This design was run with a modified .lib file in place of the original IHP SG13G2 PDK's. Gate delays, capacitances and power were changed (see the excerpt below), so these are not the results of the original IHP SG13G2. The PDK's .lef, .gds and wire RC files are unchanged.

--- config.mk ---
export PLATFORM = ihp-sg13g2
export DESIGN_NAME = ahb_dma_ch_arb
export DESIGN_NICKNAME = d
export VERILOG_FILES = /design/src/rtl/ahb_dma_pkg.sv /design/src/rtl/ahb_dma_pri_enc_sub.sv /design/src/rtl/ahb_dma_ch_arb.sv
export SDC_FILE = /design/constraint.sdc
export NUM_CORES = 1
export LEC_CHECK = 0
export BUFFER_PORTS_ARGS = -buffer_cell sg13g2_buf_4
export CAP_MARGIN = 15
export CORE_AREA = 18 18 113 116
export DETAILED_ROUTE_END_ITERATION = 7
export DIE_AREA = 0 0 131 134
export LIB_FILES = /design/modified/sg13g2_stdcell_typ_1p20V_25C.lib
export MAX_ROUTING_LAYER = Metal4
export PLACE_DENSITY = 0.92
export SYNTH_ARGS = -nofsm -noshare
export SYNTH_HDL_FRONTEND = slang
export SYNTH_SLANG_ARGS = --single-unit
--- constraint.sdc ---
create_clock -name HCLK -period 9.35 [get_ports HCLK]
set_input_delay 0.935 -clock HCLK [delete_from_list [all_inputs] [get_ports HCLK]]
set_output_delay 0.935 -clock HCLK [all_outputs]
set_load 0.005 [all_outputs]
--- src/rtl/ahb_dma_pkg.sv ---
// ahb_dma_pkg: shared DMA constants and the channel arbiter state type
package ahb_dma_pkg;
  localparam int CH_NUM_MAX = 8;
  localparam int PRI_W = 3;
  typedef enum logic {IDLE, GRANT} arb_state_t;
endpackage

--- src/rtl/ahb_dma_pri_enc_sub.sv ---
// ahb_dma_pri_enc_sub: one-hot priority decode; invalid input decodes as priority 0 (valid, pri -> onehot)
module ahb_dma_pri_enc_sub import ahb_dma_pkg::*; (
  input  logic                  valid,
  input  logic [PRI_W-1:0]      pri,
  output logic [CH_NUM_MAX-1:0] onehot
);
  assign onehot = valid ? CH_NUM_MAX'(1) << pri : CH_NUM_MAX'(1);
endmodule

--- src/rtl/ahb_dma_ch_arb.sv ---
// ahb_dma_ch_arb: max-priority round-robin DMA channel arbiter (HCLK, HRESET, ch_req/ch_pri/ch_done/arb_pause -> gnt_valid/gnt_ch/gnt_pri)
module ahb_dma_ch_arb import ahb_dma_pkg::*; #(
  parameter int CH_NUM = 8,
  parameter int PRI_W = 3
) (
  input  logic                          HCLK,
  input  logic                          HRESET,
  input  logic [CH_NUM-1:0]             ch_req,
  input  logic [CH_NUM-1:0][PRI_W-1:0]  ch_pri,
  input  logic                          ch_done,
  input  logic                          arb_pause,
  output logic                          gnt_valid,
  output logic [2:0]                    gnt_ch,
  output logic [PRI_W-1:0]              gnt_pri
);
  localparam int IW = $clog2(CH_NUM);
  arb_state_t state, state_n;
  logic [2:0] last_gnt, last_gnt_n, gnt_ch_n, sel;
  logic [PRI_W-1:0] gnt_pri_n, max_pri;
  logic gnt_valid_n;
  logic [CH_NUM-1:0][CH_NUM_MAX-1:0] onehot;
  logic [CH_NUM_MAX-1:0] pri_or;
  logic [CH_NUM-1:0] cand;
  function automatic logic [PRI_W-1:0] max_pri_f(input logic [CH_NUM_MAX-1:0] v);
    logic [PRI_W-1:0] r;
    r = '0;
    for (int i = 0; i < CH_NUM_MAX; i++) if (v[i]) r = PRI_W'(i);
    return r;
  endfunction
  function automatic logic [2:0] rr_f(input logic [CH_NUM-1:0] c, input logic [2:0] last);
    logic [2:0] r;
    int idx;
    r = '0;
    for (int k = CH_NUM; k >= 1; k--) begin
      idx = (int'(last) + k) % CH_NUM;
      if (c[idx]) r = 3'(idx);
    end
    return r;
  endfunction
  for (genvar i = 0; i < CH_NUM; i++) begin : g_enc
    ahb_dma_pri_enc_sub u_enc (.valid(ch_req[i]), .pri(ch_pri[i]), .onehot(onehot[i]));
  end
  always_comb begin
    pri_or = '0;
    cand = '0;
    for (int c = 0; c < CH_NUM; c++) pri_or |= onehot[c];
    for (int c = 0; c < CH_NUM; c++) cand[c] = ch_req[c] && ch_pri[c] == max_pri;
  end
  assign max_pri = max_pri_f(pri_or);
  assign sel = rr_f(cand, last_gnt);
  always_comb begin
    state_n = state;
    gnt_valid_n = gnt_valid;
    gnt_ch_n = gnt_ch;
    gnt_pri_n = gnt_pri;
    last_gnt_n = last_gnt;
    if (state == IDLE && |ch_req && !arb_pause) begin
      state_n = GRANT;
      gnt_valid_n = 1'b1;
      gnt_ch_n = sel;
      gnt_pri_n = max_pri;
    end else if (state == GRANT && (ch_done || !ch_req[gnt_ch[IW-1:0]])) begin
      state_n = IDLE;
      gnt_valid_n = 1'b0;
      last_gnt_n = ch_done ? gnt_ch : last_gnt;
    end
  end
  always_ff @(posedge HCLK) begin
    if (HRESET) begin
      state <= IDLE;
      gnt_valid <= 1'b0;
      gnt_ch <= '0;
      gnt_pri <= '0;
      last_gnt <= 3'(CH_NUM - 1);
    end else begin
      state <= state_n;
      gnt_valid <= gnt_valid_n;
      gnt_ch <= gnt_ch_n;
      gnt_pri <= gnt_pri_n;
      last_gnt <= last_gnt_n;
    end
  end
endmodule

--- ihp-sg13g2_excerpts/config.mk ---
# Excerpt of ihp-sg13g2/config.mk
# The design's config.mk overrides what is set with ?=.
export DONT_USE_CELLS += \
sg13g2_lgcp_1 \
sg13g2_sighold \
sg13g2_slgcp_1 \
sg13g2_dfrbp_2
export IO_PLACER_V ?= Metal2
export IO_PLACER_H ?= Metal3
export CORE_MARGIN ?= 17.5
export PLACE_DENSITY ?= 0.65
export MIN_ROUTING_LAYER    ?= Metal2
export MAX_ROUTING_LAYER    ?= Metal5
--- ihp-sg13g2_excerpts/tech.lef ---
# Excerpt of ihp-sg13g2/lef/sg13g2_tech.lef
LAYER Metal2
  TYPE ROUTING ;
  DIRECTION VERTICAL ;
  PITCH 0.48 ;
  WIDTH 0.20 ;
END Metal2
LAYER Metal3
  TYPE ROUTING ;
  DIRECTION HORIZONTAL ;
  PITCH 0.42 ;
  WIDTH 0.20 ;
END Metal3
LAYER Metal4
  TYPE ROUTING ;
  DIRECTION VERTICAL ;
  PITCH 0.48 ;
  WIDTH 0.20 ;
END Metal4
LAYER Metal5
  TYPE ROUTING ;
  DIRECTION HORIZONTAL ;
  PITCH 0.42 ;
  WIDTH 0.20 ;
END Metal5
# Excerpt of ihp-sg13g2/lef/sg13g2_stdcell.lef
SITE CoreSite
  CLASS CORE ;
  SIZE 0.48 BY 3.78 ;
END CoreSite
--- ihp-sg13g2_excerpts/setRC.tcl ---
# Excerpt of ihp-sg13g2/setRC.tcl
# Resistance in kohm and capacitance in pF, per um of wire. Final timing uses extracted values instead.
set_layer_rc -layer Metal2 -resistance 2.53519E-03 -capacitance 1.69121E-04
set_layer_rc -layer Metal3 -resistance 1.54329E-03 -capacitance 1.82832E-04
set_layer_rc -layer Metal4 -resistance 6.31424E-04 -capacitance 1.66454E-04
set_layer_rc -layer Metal5 -resistance 6.84051E-04 -capacitance 8.57431E-05
set_wire_rc -signal -resistance 2.07259E-03 -capacitance 1.73072E-04
set_wire_rc -clock -resistance 2.48603E-03 -capacitance 1.44812E-04
--- ihp-sg13g2_excerpts/modified/cells.lib ---
/* Modified .lib (not the original IHP SG13G2 values) */
/* Excerpt of the modified library that the flow read. Cells: for some kinds of gate, the type with
   the most total area after synthesis of run 1. It also covers part of the worst setup path after
   synthesis of run 1. Some of that path's arcs have their delay table, with only the index points
   near the path's slews and loads. Of an arc's conditions, only those that set its delay on the
   path are kept. The other tables are samples, cut to their first index points. Everything else is
   left out. */
/* /design/modified/sg13g2_stdcell_typ_1p20V_25C.lib (modified) */
library (sg13g2_stdcell_typ_1p20V_25C) {
  delay_model : table_lookup;
  capacitive_load_unit (1,pf);
  leakage_power_unit : "1pW";
  time_unit : "1ns";
  voltage_unit : "1V";
  input_threshold_pct_fall : 50;
  input_threshold_pct_rise : 50;
  nom_voltage : 1.2;
  output_threshold_pct_fall : 50;
  output_threshold_pct_rise : 50;
  slew_lower_threshold_pct_fall : 20;
  slew_lower_threshold_pct_rise : 20;
  slew_upper_threshold_pct_fall : 80;
  slew_upper_threshold_pct_rise : 80;
  power_lut_template (POWER_7x7ds1) {
    variable_1 : input_transition_time;
    variable_2 : total_output_net_capacitance;
  }
  lu_table_template (TIMING_DELAY_7x7ds1) {
    variable_1 : input_net_transition;
    variable_2 : total_output_net_capacitance;
  }
  power_lut_template (passive_POWER_7x1ds1) {
    variable_1 : input_transition_time;
  }
  cell (sg13g2_a221oi_1) {
    area : 14.5152;
    pin (Y) {
      direction : "output";
      function : "!((A1*A2)+(B1*B2)+C1)";
      timing () {
        related_pin : "B2";
        timing_sense : negative_unate;
        timing_type : combinational;
        when : "(A1 * !A2 * B1 * !C1)";
        cell_fall (TIMING_DELAY_7x7ds1) {
          index_1 ("0.0186, 0.0966");
          index_2 ("0.001, 0.0234");
          values ( \
            "0.052381, 0.151785", \
            "0.0840071, 0.191226" \
          );
        }
      }
    }
    pin (A1) {
      direction : "input";
      capacitance : 0.00350053;
    }
    pin (A2) {
      direction : "input";
      capacitance : 0.00354291;
    }
    pin (B1) {
      direction : "input";
      capacitance : 0.00345095;
    }
    pin (B2) {
      direction : "input";
      capacitance : 0.0035643;
    }
    pin (C1) {
      direction : "input";
      capacitance : 0.00336996;
    }
  }
  cell (sg13g2_a22oi_1) {
    area : 10.8486;
    cell_leakage_power : 119.424;
    pin (Y) {
      direction : "output";
      function : "!((A1*A2)+(B1*B2))";
      internal_power () {
        related_pin : "B2";
        rise_power (POWER_7x7ds1) {
          index_1 ("0.0186, 0.0966");
          index_2 ("0.001, 0.0234, 0.039");
          values ( \
            "0.00267612, 0.00292882, 0.00291662", \
            "0.00240226, 0.00269498, 0.00275746" \
          );
        }
      }
    }
    pin (A1) {
      direction : "input";
      capacitance : 0.00366226;
    }
    pin (A2) {
      direction : "input";
      capacitance : 0.00365291;
    }
    pin (B1) {
      direction : "input";
      capacitance : 0.00358469;
    }
    pin (B2) {
      direction : "input";
      capacitance : 0.00355816;
    }
  }
  cell (sg13g2_and2_1) {
    area : 9.072;
    cell_leakage_power : 123.849;
    pin (X) {
      direction : "output";
      function : "(A*B)";
    }
    pin (A) {
      direction : "input";
      capacitance : 0.00279682;
    }
    pin (B) {
      direction : "input";
      capacitance : 0.00278973;
    }
  }
  cell (sg13g2_and2_2) {
    area : 10.8864;
    pin (X) {
      direction : "output";
      function : "(A*B)";
      timing () {
        related_pin : "A";
        timing_sense : positive_unate;
        timing_type : combinational;
        cell_fall (TIMING_DELAY_7x7ds1) {
          index_1 ("0.0186, 0.0966");
          index_2 ("0.001, 0.0468, 0.078");
          values ( \
            "0.0962139, 0.184638, 0.23341", \
            "0.148863, 0.238744, 0.287787" \
          );
        }
      }
    }
    pin (A) {
      direction : "input";
      capacitance : 0.0027925;
    }
    pin (B) {
      direction : "input";
      capacitance : 0.00280854;
    }
  }
  cell (sg13g2_buf_4) {
    area : 14.5152;
    pin (X) {
      direction : "output";
      function : "A";
      timing () {
        related_pin : "A";
        timing_sense : positive_unate;
        timing_type : combinational;
        cell_fall (TIMING_DELAY_7x7ds1) {
          index_1 ("0.0186, 0.0966, 0.174");
          index_2 ("0.001, 0.0936, 0.156");
          values ( \
            "0.069938, 0.141844, 0.181506", \
            "0.111827, 0.184862, 0.2247", \
            "0.139468, 0.21484, 0.254642" \
          );
        }
      }
    }
    pin (A) {
      direction : "input";
      capacitance : 0.00340598;
    }
  }
  cell (sg13g2_buf_8) {
    area : 23.5872;
    cell_leakage_power : 907.424;
    pin (X) {
      direction : "output";
      function : "A";
    }
    pin (A) {
      direction : "input";
      capacitance : 0.00788052;
    }
  }
  cell (sg13g2_dfrbpq_1) {
    area : 48.9888;
    cell_leakage_power : 944.455;
    pin (Q) {
      direction : "output";
      function : "IQ";
      timing () {
        related_pin : "CLK";
        timing_sense : non_unate;
        timing_type : rising_edge;
        cell_rise (TIMING_DELAY_7x7ds1) {
          index_1 ("0.0186, 0.0966");
          index_2 ("0.001, 0.0234");
          values ( \
            "0.196953, 0.279161", \
            "0.244293, 0.327225" \
          );
        }
      }
    }
    pin (CLK) {
      direction : "input";
      capacitance : 0.00274198;
      internal_power () {
        rise_power (passive_POWER_7x1ds1) {
          index_1 ("0.0186, 0.0966, 0.174");
          values ( \
            "0.00972118, 0.00938124, 0.00940447" \
          );
        }
      }
    }
    pin (D) {
      direction : "input";
      capacitance : 0.00140542;
    }
    pin (RESET_B) {
      direction : "input";
      capacitance : 0.00503579;
    }
    ff (IQ,IQN) {
      clear : "RESET_B'";
      clocked_on : "CLK";
      next_state : "D";
    }
  }
  cell (sg13g2_inv_1) {
    area : 5.4432;
    cell_leakage_power : 109.626;
    pin (Y) {
      direction : "output";
      function : "!(A)";
      timing () {
        related_pin : "A";
        timing_sense : negative_unate;
        timing_type : combinational;
        cell_rise (TIMING_DELAY_7x7ds1) {
          index_1 ("0.0186, 0.0966, 0.174");
          index_2 ("0.001, 0.0234, 0.039");
          values ( \
            "0.0246776, 0.101876, 0.153764", \
            "0.0478001, 0.152855, 0.20681", \
            "0.0593512, 0.193236, 0.253484" \
          );
        }
      }
    }
    pin (A) {
      direction : "input";
      capacitance : 0.0026954;
    }
  }
  cell (sg13g2_mux2_1) {
    area : 18.144;
    cell_leakage_power : 278.363;
    pin (X) {
      direction : "output";
      function : "(!S*A0)+(S*A1)";
      timing () {
        related_pin : "S";
        timing_sense : negative_unate;
        timing_type : combinational;
        when : "(A0 * !A1)";
        cell_rise (TIMING_DELAY_7x7ds1) {
          index_1 ("0.0186, 0.0966");
          index_2 ("0.001, 0.0234");
          values ( \
            "0.190677, 0.304927", \
            "0.245624, 0.360045" \
          );
        }
      }
    }
    pin (A0) {
      direction : "input";
      capacitance : 0.00397619;
    }
    pin (A1) {
      direction : "input";
      capacitance : 0.00412499;
    }
    pin (S) {
      direction : "input";
      capacitance : 0.00722194;
    }
  }
  cell (sg13g2_nand2_1) {
    area : 7.2576;
    cell_leakage_power : 102.369;
    pin (Y) {
      direction : "output";
      function : "!(A*B)";
      timing () {
        related_pin : "A";
        timing_sense : negative_unate;
        timing_type : combinational;
        cell_rise (TIMING_DELAY_7x7ds1) {
          index_1 ("0.0186, 0.0966, 0.174");
          index_2 ("0.001, 0.0234, 0.039");
          values ( \
            "0.025217, 0.0964149, 0.144407", \
            "0.0485132, 0.143759, 0.193463", \
            "0.060139, 0.181272, 0.236912" \
          );
        }
      }
    }
    pin (A) {
      direction : "input";
      capacitance : 0.00334768;
    }
    pin (B) {
      direction : "input";
      capacitance : 0.00345462;
    }
  }
  cell (sg13g2_nor2_1) {
    area : 7.2576;
    cell_leakage_power : 114.434;
    pin (Y) {
      direction : "output";
      function : "!(A+B)";
    }
    pin (A) {
      direction : "input";
      capacitance : 0.00288865;
    }
    pin (B) {
      direction : "input";
      capacitance : 0.00277311;
    }
  }
  cell (sg13g2_nor4_2) {
    area : 21.7728;
    pin (Y) {
      direction : "output";
      function : "!(A+B+C+D)";
      timing () {
        related_pin : "A";
        timing_sense : negative_unate;
        timing_type : combinational;
        cell_rise (TIMING_DELAY_7x7ds1) {
          index_1 ("0.0186, 0.0966");
          index_2 ("0.001, 0.0468");
          values ( \
            "0.220184, 0.764506", \
            "0.270587, 0.815998" \
          );
        }
      }
    }
    pin (A) {
      direction : "input";
      capacitance : 0.00547094;
    }
    pin (B) {
      direction : "input";
      capacitance : 0.0054313;
    }
    pin (C) {
      direction : "input";
      capacitance : 0.00538846;
    }
    pin (D) {
      direction : "input";
      capacitance : 0.00525727;
    }
  }
  cell (sg13g2_o21ai_1) {
    area : 9.072;
    cell_leakage_power : 165.898;
    pin (Y) {
      direction : "output";
      function : "!((A1+A2)*B1)";
      timing () {
        related_pin : "A1";
        timing_sense : negative_unate;
        timing_type : combinational;
        cell_rise (TIMING_DELAY_7x7ds1) {
          index_1 ("0.0186, 0.0966");
          index_2 ("0.001, 0.0234");
          values ( \
            "0.078873, 0.26388", \
            "0.112511, 0.302118" \
          );
        }
      }
      internal_power () {
        related_pin : "B1";
        rise_power (POWER_7x7ds1) {
          index_1 ("0.0186, 0.0966, 0.174");
          index_2 ("0.001, 0.0234");
          values ( \
            "0.00127734, 0.0016647", \
            "0.00116167, 0.00148667", \
            "0.0012735, 0.00137757" \
          );
        }
      }
    }
    pin (A1) {
      direction : "input";
      capacitance : 0.00468645;
    }
    pin (A2) {
      direction : "input";
      capacitance : 0.00464343;
    }
    pin (B1) {
      direction : "input";
      capacitance : 0.00446139;
    }
  }
  cell (sg13g2_or2_1) {
    area : 9.072;
    pin (X) {
      direction : "output";
      function : "(A+B)";
      timing () {
        related_pin : "B";
        timing_sense : positive_unate;
        timing_type : combinational;
        cell_rise (TIMING_DELAY_7x7ds1) {
          index_1 ("0.0966, 0.174, 0.3294");
          index_2 ("0.001, 0.0234, 0.039");
          values ( \
            "0.150274, 0.265675, 0.341317", \
            "0.18756, 0.304427, 0.379786", \
            "0.239114, 0.362019, 0.437006" \
          );
        }
      }
    }
    pin (A) {
      direction : "input";
      capacitance : 0.00259219;
    }
    pin (B) {
      direction : "input";
      capacitance : 0.00241198;
    }
  }
  cell (sg13g2_or4_1) {
    area : 14.5152;
    cell_leakage_power : 137.761;
    pin (X) {
      direction : "output";
      function : "(A+B+C+D)";
    }
    pin (A) {
      direction : "input";
      capacitance : 0.00271724;
    }
    pin (B) {
      direction : "input";
      capacitance : 0.00262201;
    }
    pin (C) {
      direction : "input";
      capacitance : 0.00258761;
    }
    pin (D) {
      direction : "input";
      capacitance : 0.0025014;
    }
  }
  cell (sg13g2_tiehi) {
    area : 7.2576;
    cell_leakage_power : 101.035;
    pin (L_HI) {
      direction : "output";
      function : "1";
    }
  }
  cell (sg13g2_xnor2_1) {
    area : 14.5152;
    cell_leakage_power : 200.61;
    pin (Y) {
      direction : "output";
      function : "!(A^B)";
      timing () {
        related_pin : "A";
        timing_sense : non_unate;
        timing_type : combinational;
        cell_rise (TIMING_DELAY_7x7ds1) {
          index_1 ("0.0186, 0.0966");
          index_2 ("0.001, 0.0234, 0.039");
          values ( \
            "0.0609236, 0.208785, 0.309509", \
            "0.0917703, 0.244813, 0.345944" \
          );
        }
      }
    }
    pin (A) {
      direction : "input";
      capacitance : 0.00646506;
    }
    pin (B) {
      direction : "input";
      capacitance : 0.00585156;
    }
  }
}
The following results are with the modified .lib, not the original.
The excerpt's cells in the synthesized netlist of run 1
- instances and area (cell type ; number ; total area (µm²)):
    dfrbpq_1 ; 10 ; 489.9
    a22oi_1 ; 40 ; 433.9
    o21ai_1 ; 37 ; 335.7
    mux2_1 ; 18 ; 326.6
    nor2_1 ; 41 ; 297.6
    and2_1 ; 31 ; 281.2
    nand2_1 ; 37 ; 268.5
    buf_8 ; 9 ; 212.3
    a221oi_1 ; 14 ; 203.2
    buf_4 ; 11 ; 159.7
    inv_1 ; 18 ; 98.0
    or4_1 ; 4 ; 58.1
    or2_1 ; 6 ; 54.4
    xnor2_1 ; 2 ; 29.0
    nor4_2 ; 1 ; 21.8
    and2_2 ; 1 ; 10.9
    tiehi ; 1 ; 7.3
    types not in the excerpt (18) ; 180 ; 1985.0
    all cells ; 461 ; 5272.9

Cell delays on the worst setup path before layout of run 1
No wires, ideal clock.
- path kind: input -> register
- arrival at the input port: 0.9350 ns
- arcs (cell type ; arc ; edge in and out ; input transition (ns) ; load (pF) ; arc delay (ns) ; arrival at the output (ns)):
    buf_8 ; A to X ; fall to fall ; 0.0000 ; 0.0166 ; 0.0668 ; 1.0018
    and2_2 ; A to X ; fall to fall ; 0.0238 ; 0.0141 ; 0.1251 ; 1.1269
    a21o_1 ; A2 to X ; fall to fall ; 0.0510 ; 0.0054 ; 0.1327 ; 1.2596
    or4_1 ; B to X ; fall to fall ; 0.0366 ; 0.0033 ; 0.3414 ; 1.6010
    buf_4 ; A to X ; fall to fall ; 0.0749 ; 0.0340 ; 0.1261 ; 1.7272
    nor4_2 ; A to Y ; fall to rise ; 0.0469 ; 0.0252 ; 0.5265 ; 2.2536
    a221oi_1 ; B1 to Y ; rise to fall ; 0.5616 ; 0.0033 ; 0.1823 ; 2.4359
    buf_4 ; A to X ; fall to fall ; 0.1593 ; 0.0599 ; 0.1819 ; 2.6178
    mux2_1 ; S to X ; fall to rise ; 0.0703 ; 0.0157 ; 0.3019 ; 2.9197
    or2_1 ; B to X ; rise to rise ; 0.1302 ; 0.0021 ; 0.1722 ; 3.0919
    buf_1 ; A to X ; rise to rise ; 0.0511 ; 0.0189 ; 0.1301 ; 3.2220
    mux4_1 ; A2 to X ; rise to rise ; 0.0964 ; 0.0140 ; 0.3685 ; 3.5904
    mux2_1 ; A0 to X ; rise to rise ; 0.1371 ; 0.0072 ; 0.2388 ; 3.8292
    a221oi_1 ; B2 to Y ; rise to fall ; 0.0840 ; 0.0026 ; 0.0864 ; 3.9156
    or4_1 ; B to X ; fall to fall ; 0.0740 ; 0.0035 ; 0.3654 ; 4.2810
    a221oi_1 ; A1 to Y ; fall to rise ; 0.0764 ; 0.0014 ; 0.1379 ; 4.4190
- data arrival time: 4.4190 ns
- required time: 9.1736 ns
- slack: 4.7547 ns

The following results are with the modified .lib, not the original.
==> results by group, run 1 <==
STA
  – Slew @ Worst Pin: between 0.7 and 0.8 ns
  – Fmax: 183 MHz
  – Fin crit period: ~5.5 ns
  – Slew margin rel.: 69.7%
  – Total negative setup slack: 0 ns
  – Final WS setup: slightly below 4 ns
  – Final setup viols: 0
  – RSZ-0062 raised after global routing: false
  – Final Max Tran Viols: 0
  – Max-fanout violation count: 0
  – Final period util: 58.4%
  – Skew final: 0.00225 ns
  – Final hold violation count: 0

Clocking
  – Cts hold-fix bufs: 0
  – CTS sink cnt: 10
  – Number of H-tree levels: 1
  – Clock Tree Buf Depth: 2
  – Postcts setup bufs: 0
  – CTS tree: done
  – CTS Root Cell: buf_4
  – Worst skew pair latency: 0.19 ns
  – Post_cts resized: 0
  – CTS clk-pin slew, worst paths: 0.05 ns
  – Total CTS buffers: 3

Critical path
  – CP startpoint kind: input port
  – CP Capture Type: register
  – R2r startpoint: last_gnt[1]
  – Most used cell, CP: a221oi_1
  – Setup Crit Path Kind: in2reg
  – CP Launch Point: ch_pri[13]
  – Crit-path max FO: 8
  – Worst path max stage delay: about 0.86 ns
  – Slowest CP cell: nor4_2
  – Worst EP arrival: 5.49 ns
  – Critical Path RT: between 9 and 10 ns
  – CP cell instances: buf_4 > nor2b_1 > a22oi_1 > nand4_1 > nor4_2 > a221oi_1 > buf_1 > mux2_1 > or2_1 > mux4_1 > mux2_1 > a221oi_1 > or4_1 > a221oi_1

Global route
  – Largest net degree at the start of global routing: 9
  – Global-route wire length before repair: 21,300 um
  – Metal2 Use GR: 26.9%
  – Initial antenna violation count: 0
  – Total track usage: 14.4%
  – Routing usage on Metal3: ~15%
  – GRT busiest layer: Metal2
  – Metal4 Use GR: less than 1%
  – Final global-route overflow total: 0
  – Vias in the first global route: 3,449

Finish
  – Layout area overhead: 5.26%
  – Layout Nets: between 500 and 600
  – Share of post-route cells with drive strength above 1: 10.5%
  – # diodes: 0
  – Non-filler instance count after layout: 486
  – Core Util, Final: 62.1%
  – Area of the multi-input gates: 4110 um2
  – Register area: 490 um2
  – # fillers: 527

Logic synthesis
  – Synthesis warning total: 1
  – Most frequent cells after synthesis: nor2_1, a21oi_1, a22oi_1
  – Syn_area_per_cell: 11.4 um2
  – Seq cells post-synth: 10
  – Area contributors post-synth: dfrbpq_1, a22oi_1, a21oi_1, o21ai_1, mux2_1
  – Cells after synthesis: 461
  – Most common cell in the synthesized netlist: nor2_1
  – Synth Flop Type: dfrbpq_1
  – Synth cell types: 35
  – Synth top area share: under 10%
  – Mapped cell area: 5270 um2
  – Synth area leader: dfrbpq_1
  – Post-synthesis sequential area ratio: 9.29%

Floorplan
  – Initial Utilization: about three fifths
  – IO Pins: 43
  – Cell Rows: 25
  – Tap cells: 0
  – Die area: 17,600 um2
  – Die height: between 100 and 150 um
  – Placeable Area: 8940 um2
  – Die X: 131 um

Drt
  – DR vias: 3,777
  – Remaining antenna violation count: 0
  – Final WL: 13,600 um
  – Drt pass-1 iters: 4
  – Drt wl/cell: 28.1 um
  – DRT iter0 DRCs: 390
  – DR DRC count: 0
  – DRT Metal2 WL: 6130 um
  – Metal3 routed WL: 5710 um
  – Vias per cell: 7.77
  – Routed wl Metal4: 1800 um

Pwr
  – Pwr per Cell Area: between 30 and 40 nW/um2
  – Tot Pwr: 203 uW
  – Worst vdd ir: 433 uV
  – Leak pwr: between 300 and 400 nW

Outcome
  – Status: finished, final reports clean

Min path
  – Hold_sp: gnt_pri[1]
  – Hold WC Path Type: reg2reg

Placement
  – Detail Placement HPWL: 11,500 um
  – RD Place Congestion: 0.824
  – Inst Count DP: 483
  – Buffers on Ports: 42
  – Post-place setup slack: around 3.8 ns

Job
  – # Max-Cap Violations: 0
where the power goes:
part / switching (mW) / internal [mW]
clock: 0.0103 / 0.00825
combinational: 0.0775 / 0.0474
sequential: 0.00454 / 0.0544
stage by stage:
step	hold WS, ns	cell area, um2
6_report	0.454	5550
4_1_cts	0.456	5550
3_5_place_dp	0.435	5510
2_1_floorplan	0.390	5340
5_1_grt	0.475	5550
3_3_place_gp	0.431	5510
flip-flops by register name, indices dropped and copies added, names as in the netlist:
| signal | cells |
|---|---|
| gnt_pri | 3 |
| gnt_ch | 3 |
| state | 1 |
| last_gnt | 3 |
kinds of logic (layout without fill, tap and decap cells):
kind of cell	after synthesis	in the layout	synth area share, %
multiplexers	27	27	12.4
flip-flops	10	10	9.29
buffers and inverters	65	81	12.7
AND/OR/NAND/NOR	216	216	37.5
other	1	10	0.138
XOR/XNOR	2	2	0.551
AO/OA/AOI/OAI	140	140	27.5
final cells by class:
cell class	instances	share of cell area [%]
inverter	18	1.76
multi-input combinational	385	74.0
timing repair buffer	60	13.3
tie	10	1.31
sequential	10	8.82
clock buffer	3	0.784
worst paths after layout:
path | endpoint | slack (ns) | cells after the start
min | gnt_pri[1] | 0.45 | 2
max | gnt_ch[0] | 3.89 | 14
min reg2reg | gnt_pri[1] | 0.45 | 2
max reg2reg | gnt_ch[0] | 6.56 | 9
layout by cell type, fill, tap and decap left out, types with 8 or more instances in the layout:
master,instances
tiehi,10
nor2b_1,29
nor3_1,10
mux4_1,8
a221oi_1,14
a21oi_1,40
nand4_1,16
and4_1,11
a22oi_1,40
mux2_1,18
nor2_1,41
inv_1,18
o21ai_1,37
and2_1,31
buf_1,18
nand3_1,10
a21o_1,9
dfrbpq_1,10
buf_4,45
nand2_1,37
layer usage:
metal,vias up,part of all wire (%)
Metal1,1736,-
Metal2,1729,45
Metal3,312,42
Metal4,0,13
Metal5,-,0
worst max-delay path: cells and delay by family:
kind | cells | cell delay [ns]
compound gates | 4 | 0.80
buf+inv | 2 | 0.38
mux | 3 | 1.13
simple gates | 5 | 2.22
No activity file was read; power rests on OpenSTA's default activity.
==> run 2: changes to the inputs <==
Settings changed: ABC_AREA set to 1, CORE_AREA 18 18 113 116 to 18 18 112 115, DIE_AREA 0 0 131 134 to 0 0 130 133, PLACE_DENSITY 0.92 to 0.91.
Clock period 9.35 ns to 5.21 ns, I/O delays scaled along.
The following results are with the modified .lib, not the original.
==> run 2 against run 1 <==
Cell area fell by 1.2%. Largest cell class unchanged. Hold slack got worse by 0.019 ns. Wire length fell by 19%. Core utilization fell by 0.12 points. Count of clock-buffer cells in the layout did not move. First-iteration DRC count fell by 39%.
==> results by group, run 2 <==
Floorplan
  – Placeable Area: just under 9000 um2
  – Die area: 17,300 um2
  – Tap cells: 0
  – IO Pins: 43
  – Die X: 130 um
  – Die height: ~130 um
  – Initial Utilization: 57.6%
  – Cell Rows: 25

Logic synthesis
  – Mapped cell area: 5090 um2
  – Cells after synthesis: 511
  – Synth area leader: nand2_1
  – Most common cell in the synthesized netlist: nand2_1
  – Post-synthesis sequential area ratio: 9.62%
  – Synth Flop Type: dfrbpq_1
  – Synthesis warning total: 1
  – Most frequent cells after synthesis: nand2_1, nand3_1, nand2_2
  – Seq cells post-synth: 10
  – Syn_area_per_cell: 9.96 um2
  – Synth cell types: 27
  – Area contributors post-synth: nand2_1, nand2_2, nand3_1, dfrbpq_1, inv_2
  – Synth top area share: 18.5%

Pwr
  – Switching fraction of total power: 48.1%
  – Pwr per Cell Area: 63.3 nW/um2
  – Sequential share of power: a little under a third
  – Internal power: 180 uW
  – Worst vdd ir: 1040 uV
  – Leak pwr: 393 nW
  – Psw: 167 uW
  – Gate power share: roughly 61%
  – Clock power share: 9.0%

Finish
  – Leading cell types in the layout, fill and taps excluded: nand2_1, nand3_1, nand2_2
  – Layout Nets: roughly 600
  – Share of post-route cells with drive strength above 1: 36.8%
  – # fillers: roughly 520
  – # diodes: 0
  – Most common cell after layout, fill and taps aside: nand2_1
  – Core Util, Final: between 60% and 70%
  – Biggest regs: gnt_ch: 3 flops, gnt_pri: 3 flops, last_gnt: 3 flops
  – Layout area overhead: 7.73%

Critical path
  – Worst path max stage delay: 0.25 ns
  – CP startpoint kind: input port
  – WP buf/inv: 10
  – Critical Path RT: 5.25 ns
  – Worst EP arrival: 3.39 ns
  – Most used cell, CP: nand2_2
  – Delay-heaviest family, CP: simple AND/OR/NAND/NOR gates
  – Slowest CP cell: nand2_2
  – CP Capture Type: register
  – Crit-path max FO: 8
  – Setup Crit Path Kind: in2reg
  – R2r startpoint: last_gnt[1]
  – Flop-to-flop setup slack: 3.12 ns
  – R2R cell count: 18
  – Worst r2r dst: gnt_ch[1]

STA
  – Final hold violation count: 0
  – Max-fanout violation count: 0
  – Slew @ Worst Pin: roughly 0.35 ns
  – Final Max Tran Viols: 0
  – Final period util: around 64%
  – Fin crit period: roughly 3.4 ns
  – Total negative setup slack: 0 ns
  – Fmax: approximately 300 MHz
  – Final setup viols: 0
  – Hold WS: about 0.43 ns
  – Slew margin rel.: 86.1%
  – RSZ-0062 raised after global routing: false
  – Skew final: roughly 0.0038 ns

Clocking
  – CTS tree: done
  – Number of H-tree levels: 1
  – Clock Tree Buf Depth: 2
  – Worst skew pair latency: 0.19 ns
  – Post_cts resized: 0
  – Total CTS buffers: 3
  – Postcts setup bufs: 0
  – CTS Root Cell: buf_4
  – CTS clk-pin slew, worst paths: 0.05 ns
  – CTS sink cnt: 10
  – Cts hold-fix bufs: 0

Drt
  – Vias per cell: 5.61
  – DR DRC count: 0
  – Final WL: 11,000 um
  – DRT Metal2 WL: approximately 5400 um
  – DR vias: ~3,100
  – Drt pass-1 iters: 6
  – Top sig layer: Metal4
  – DRT iter0 DRCs: 237
  – Drt wl/cell: 19.8 um
  – Remaining antenna violation count: 0
  – Metal3 routed WL: 4750 um
  – Routed wl Metal4: 846 um

Global route
  – Vias in the first global route: 3,005
  – Final global-route overflow total: 0
  – Total track usage: 12.2%
  – Global-route wire length before repair: 17,900 um
  – Initial antenna violation count: 0
  – Largest net degree at the start of global routing: 9

Placement
  – Buffers on Ports: 42
  – RD Place Congestion: 0.644
  – Detail Placement HPWL: 9600 um

Min path
  – Hold Path Depth: 2
  – Hold WC Path Type: reg2reg
  – Hold_sp: state
  – Worst Hold End: state

Outcome
  – Status: finished, final reports clean

Job
  – # Max-Cap Violations: 0
run 2: power by group through the flow:
stage	Combinational, mW	Clock, mW	Sequential, mW
after detailed placement	0.209	0	0.105
after CTS	0.210	0.0318	0.104
after global placement	0.202	0	0.105
final	0.212	0.0313	0.104
after floorplan	0.162	0	0.102
after global routing	0.234	0.0343	0.105
run 2: kinds of logic after synthesis:
family	synth area share, %
muxes	0.356
buffers and inverters	26.2
other	0.143
DFF	9.62
and+or+nand+nor	53.3
xor gates and xnor gates	1.71
AOI/OAI and AO/OA	8.66
run 2: area by class of cell:
type / count / area, um2 / area share, %
multi-input cells: 354 / 3260 / 59.5
tie cells: 10 / 72.6 / 1.32
inverters: 131 / 956 / 17.4
repair buffers: 49 / 660 / 12.0
clock buffers: 3 / 43.5 / 0.794
flip-flops and latches: 10 / 490 / 8.93
run 2: worst register-to-register path: cells and delay by family (launching register included):
family	cells	stage delay (ns)
flops	1	0.25
compound gates	1	0.06
simple gates	14	1.22
buf+inv	3	0.40
run 2: worst max-delay path by stage:
stage,start,end,depth (start not counted)
final,ch_pri[3],gnt_ch[0],29
after global placement,ch_pri[3],gnt_ch[0],29
after global routing,ch_pri[3],gnt_ch[0],29
after floorplan,ch_req[4],gnt_ch[0],28
after detailed placement,ch_pri[18],gnt_ch[0],30
after CTS,ch_pri[18],gnt_ch[0],30
run 2: per-layer routing:
metal   GRT usage (%)  vias up
Metal1              -     1631
Metal2           22.7     1346
Metal3           13.1      146
Metal4          0.584        0
Metal5              -        -
run 2: through the flow:
step	setup slack, ns	std cells	instance area (um2)	power (mW)
after global placement	1.80	554	5440	0.306
final	1.86	557	5480	0.347
after detailed placement	1.70	554	5440	0.314
after global routing	1.64	557	5480	0.373
after floorplan	2.55	520	5160	0.263
after CTS	1.88	557	5480	0.346
==> run 3: changes to the inputs <==
Settings changed: ABC_AREA 1 to 0, CORE_AREA 18 18 112 115 to 18 18 113 116, DIE_AREA 0 0 130 133 to 0 0 131 134, PLACE_DENSITY 0.91 to 0.92.
Clock period 5.21 ns to 3.4 ns, I/O delays scaled along.
The following results are with the modified .lib, not the original.
==> run 3 against run 2 <==
Die area up 1.5%. Clock power up 67%. Sequential share of layout area down 2.4 points. Final cell count up 26%. Core utilization up 22 points. Highest routed layer unchanged. Sequential power up 59%. Setup slack worse by 2.4 ns. Via count up 80%. The run now ends with negative setup slack unresolved.
==> results by group, run 3 (synthesized netlist as in run 1, its figures left out) <==
Min path
  – Worst Hold End: state
  – Hold Path Depth: 2
  – Hold_sp: HRESET
  – Hold WC Path Type: in2reg

Global route
  – Largest net degree at the start of global routing: 9
  – GRT busiest layer: Metal2
  – Routing usage on Metal3: 18.7%
  – Final global-route overflow total: 0
  – Metal2 Use GR: 42.9%
  – Global-route wire length before repair: 32,000 um
  – Metal4 Use GR: 7.91%
  – Initial antenna violation count: 0
  – Vias in the first global route: ~4,700
  – Total track usage: between 20% and 30%

STA
  – Total negative setup slack: -1.33 ns
  – Slew @ Worst Pin: 0.697 ns
  – Final WS setup: -0.524 ns
  – RSZ-0062 raised after global routing: true
  – Fin crit period: 3.92 ns
  – Slew margin rel.: 72.2%
  – Skew final: 0.00703 ns
  – Hold WS: around 0.33 ns
  – Final Max Tran Viols: 0
  – Fmax: ~250 MHz
  – Final period util: 115%
  – Final setup viols: 3
  – Max-fanout violation count: 0
  – Final hold violation count: 0

Critical path
  – Setup Crit Path Kind: in2reg
  – Flop-to-flop setup slack: around 0.67 ns
  – Crit-path max FO: 6
  – Most used cell, CP: a221oi_1
  – Worst path max stage delay: 0.44 ns
  – CP Capture Type: register
  – R2r startpoint: last_gnt[1]
  – R2R cell count: 10
  – Worst r2r dst: gnt_ch[1]
  – CP cell instances: buf_16 > buf_8 > and2_2 > a22oi_1 > nand4_1 > nor4_2 > buf_2 > a221oi_1 > buf_4 > buf_16 > mux2_2 > buf_8 > a221oi_1 > or3_1 > buf_1 > nand4_1 > or4_1 > a221oi_1 > o21ai_1
  – Slowest CP cell: or4_1
  – CP startpoint kind: input port
  – Critical Path RT: about 3.4 ns
  – Worst EP arrival: 3.96 ns

Clocking
  – CTS clk-pin slew, worst paths: 0.05 ns
  – Clock Tree Buf Depth: 2
  – CTS tree: done
  – CTS Root Cell: buf_4
  – Total CTS buffers: 3
  – CTS sink cnt: 10
  – Number of H-tree levels: 1
  – Worst skew pair latency: 0.20 ns

Floorplan
  – Cell Rows: 25
  – Die X: 131 um
  – Die area: 17,600 um2
  – Die height: 134 um
  – Initial Utilization: 59.0%
  – Placeable Area: 8940 um2
  – IO Pins: 43
  – Tap cells: 0

Pwr
  – Leak pwr: roughly 240 nW
  – Pwr per Cell Area: 95.9 nW/um2
  – Tot Pwr: between 700 and 800 uW
  – Worst vdd ir: 2330 uV

Placement
  – Buffers on Ports: 42
  – RD Place Congestion: 0.771
  – Detail Placement HPWL: about 15,000 um

Drt
  – Final WL: roughly 24,000 um
  – Drt pass-1 iters: 5
  – Vias per cell: 8.01
  – Remaining antenna violation count: 0
  – DRT iter0 DRCs: roughly 1,100
  – DR DRC count: 0
  – DR vias: 5,608
  – Drt wl/cell: between 30 and 40 um

Finish
  – # diodes: 0
  – Layout Nets: 738
  – Leading cell types in the layout, fill and taps excluded: buf_1, a22oi_1, nor2_1, a21oi_1, buf_4
  – Layout area overhead: 42.6%
  – Biggest regs: gnt_ch: 3 flops, gnt_pri: 3 flops, last_gnt: 3 flops
  – Share of post-route cells with drive strength above 1: about 15%
  – Most common cell after layout, fill and taps aside: buf_1

Outcome
  – Status: complete, but fails checks
  – Failing checks: negative setup slack

Job
  – # Max-Cap Violations: 0
-- run 3: worst max-delay path by stage --
stage	start	end	slack, ns
6_report	ch_pri[23]	gnt_ch[1]	-0.52
5_1_grt	ch_pri[23]	gnt_ch[0]	-0.57
4_1_cts	ch_req[7]	gnt_ch[0]	-0.20
3_5_place_dp	ch_req[7]	gnt_ch[1]	-0.48
3_3_place_gp	ch_pri[6]	gnt_ch[1]	-0.27
2_1_floorplan	ch_req[5]	gnt_ch[0]	-0.39
-- run 3: timing repair --
action | in CTS | in global routing
pin swaps | 23 | 20
hold buffers | 0 | 0
setup buffers | 16 | 14
endpoints found under the setup margin | 3 | 3
resized for setup | 24 | 37
-- run 3: through the flow --
stage               std cells  area [um2]  utilization (%)  worst slack (ns)
global placement          669        6900             77.2            -0.267
finish                    700        7520             84.2            -0.524
floorplan                 470        5350                -            -0.385
CTS                       688        7250             81.1            -0.195
global route              700        7520             84.2            -0.569
detailed placement        669        6900             77.2            -0.480
-- run 3: power by group --
part	internal, mW	switching [mW]	total, mW
registers	0.150	0.0150	0.165
clock network	0.0227	0.0295	0.0523
logic	0.196	0.308	0.505
-- run 3: layout make-up --
cell class / count / area, um2
Clock buffer: 3 / 43.5
Fill cell: 278 / 1420
Inverter: 18 / 98.0
Multi-Input combinational cell: 385 / 4200
Sequential cell: 10 / 490
Tie cell: 10 / 72.6
Timing Repair Buffer: 274 / 2620
-- run 3: critical path, delay by kind of cell --
family          cells  cell delay (ns)
mux                 1             0.27
compound gates      5             0.80
buf+inv             7             0.82
simple gates        6             1.75
-- run 3: layer usage --
| metal | part of all wire, % | vias up | routed length (um) |
|---|---|---|---|
| Metal4 | 29 | 0 | 7020 |
| Metal1 | - | 2172 | - |
| Metal5 | 0 | - | 0 |
| Metal3 | 35 | 1011 | 8550 |
| Metal2 | 36 | 2425 | 8820 |
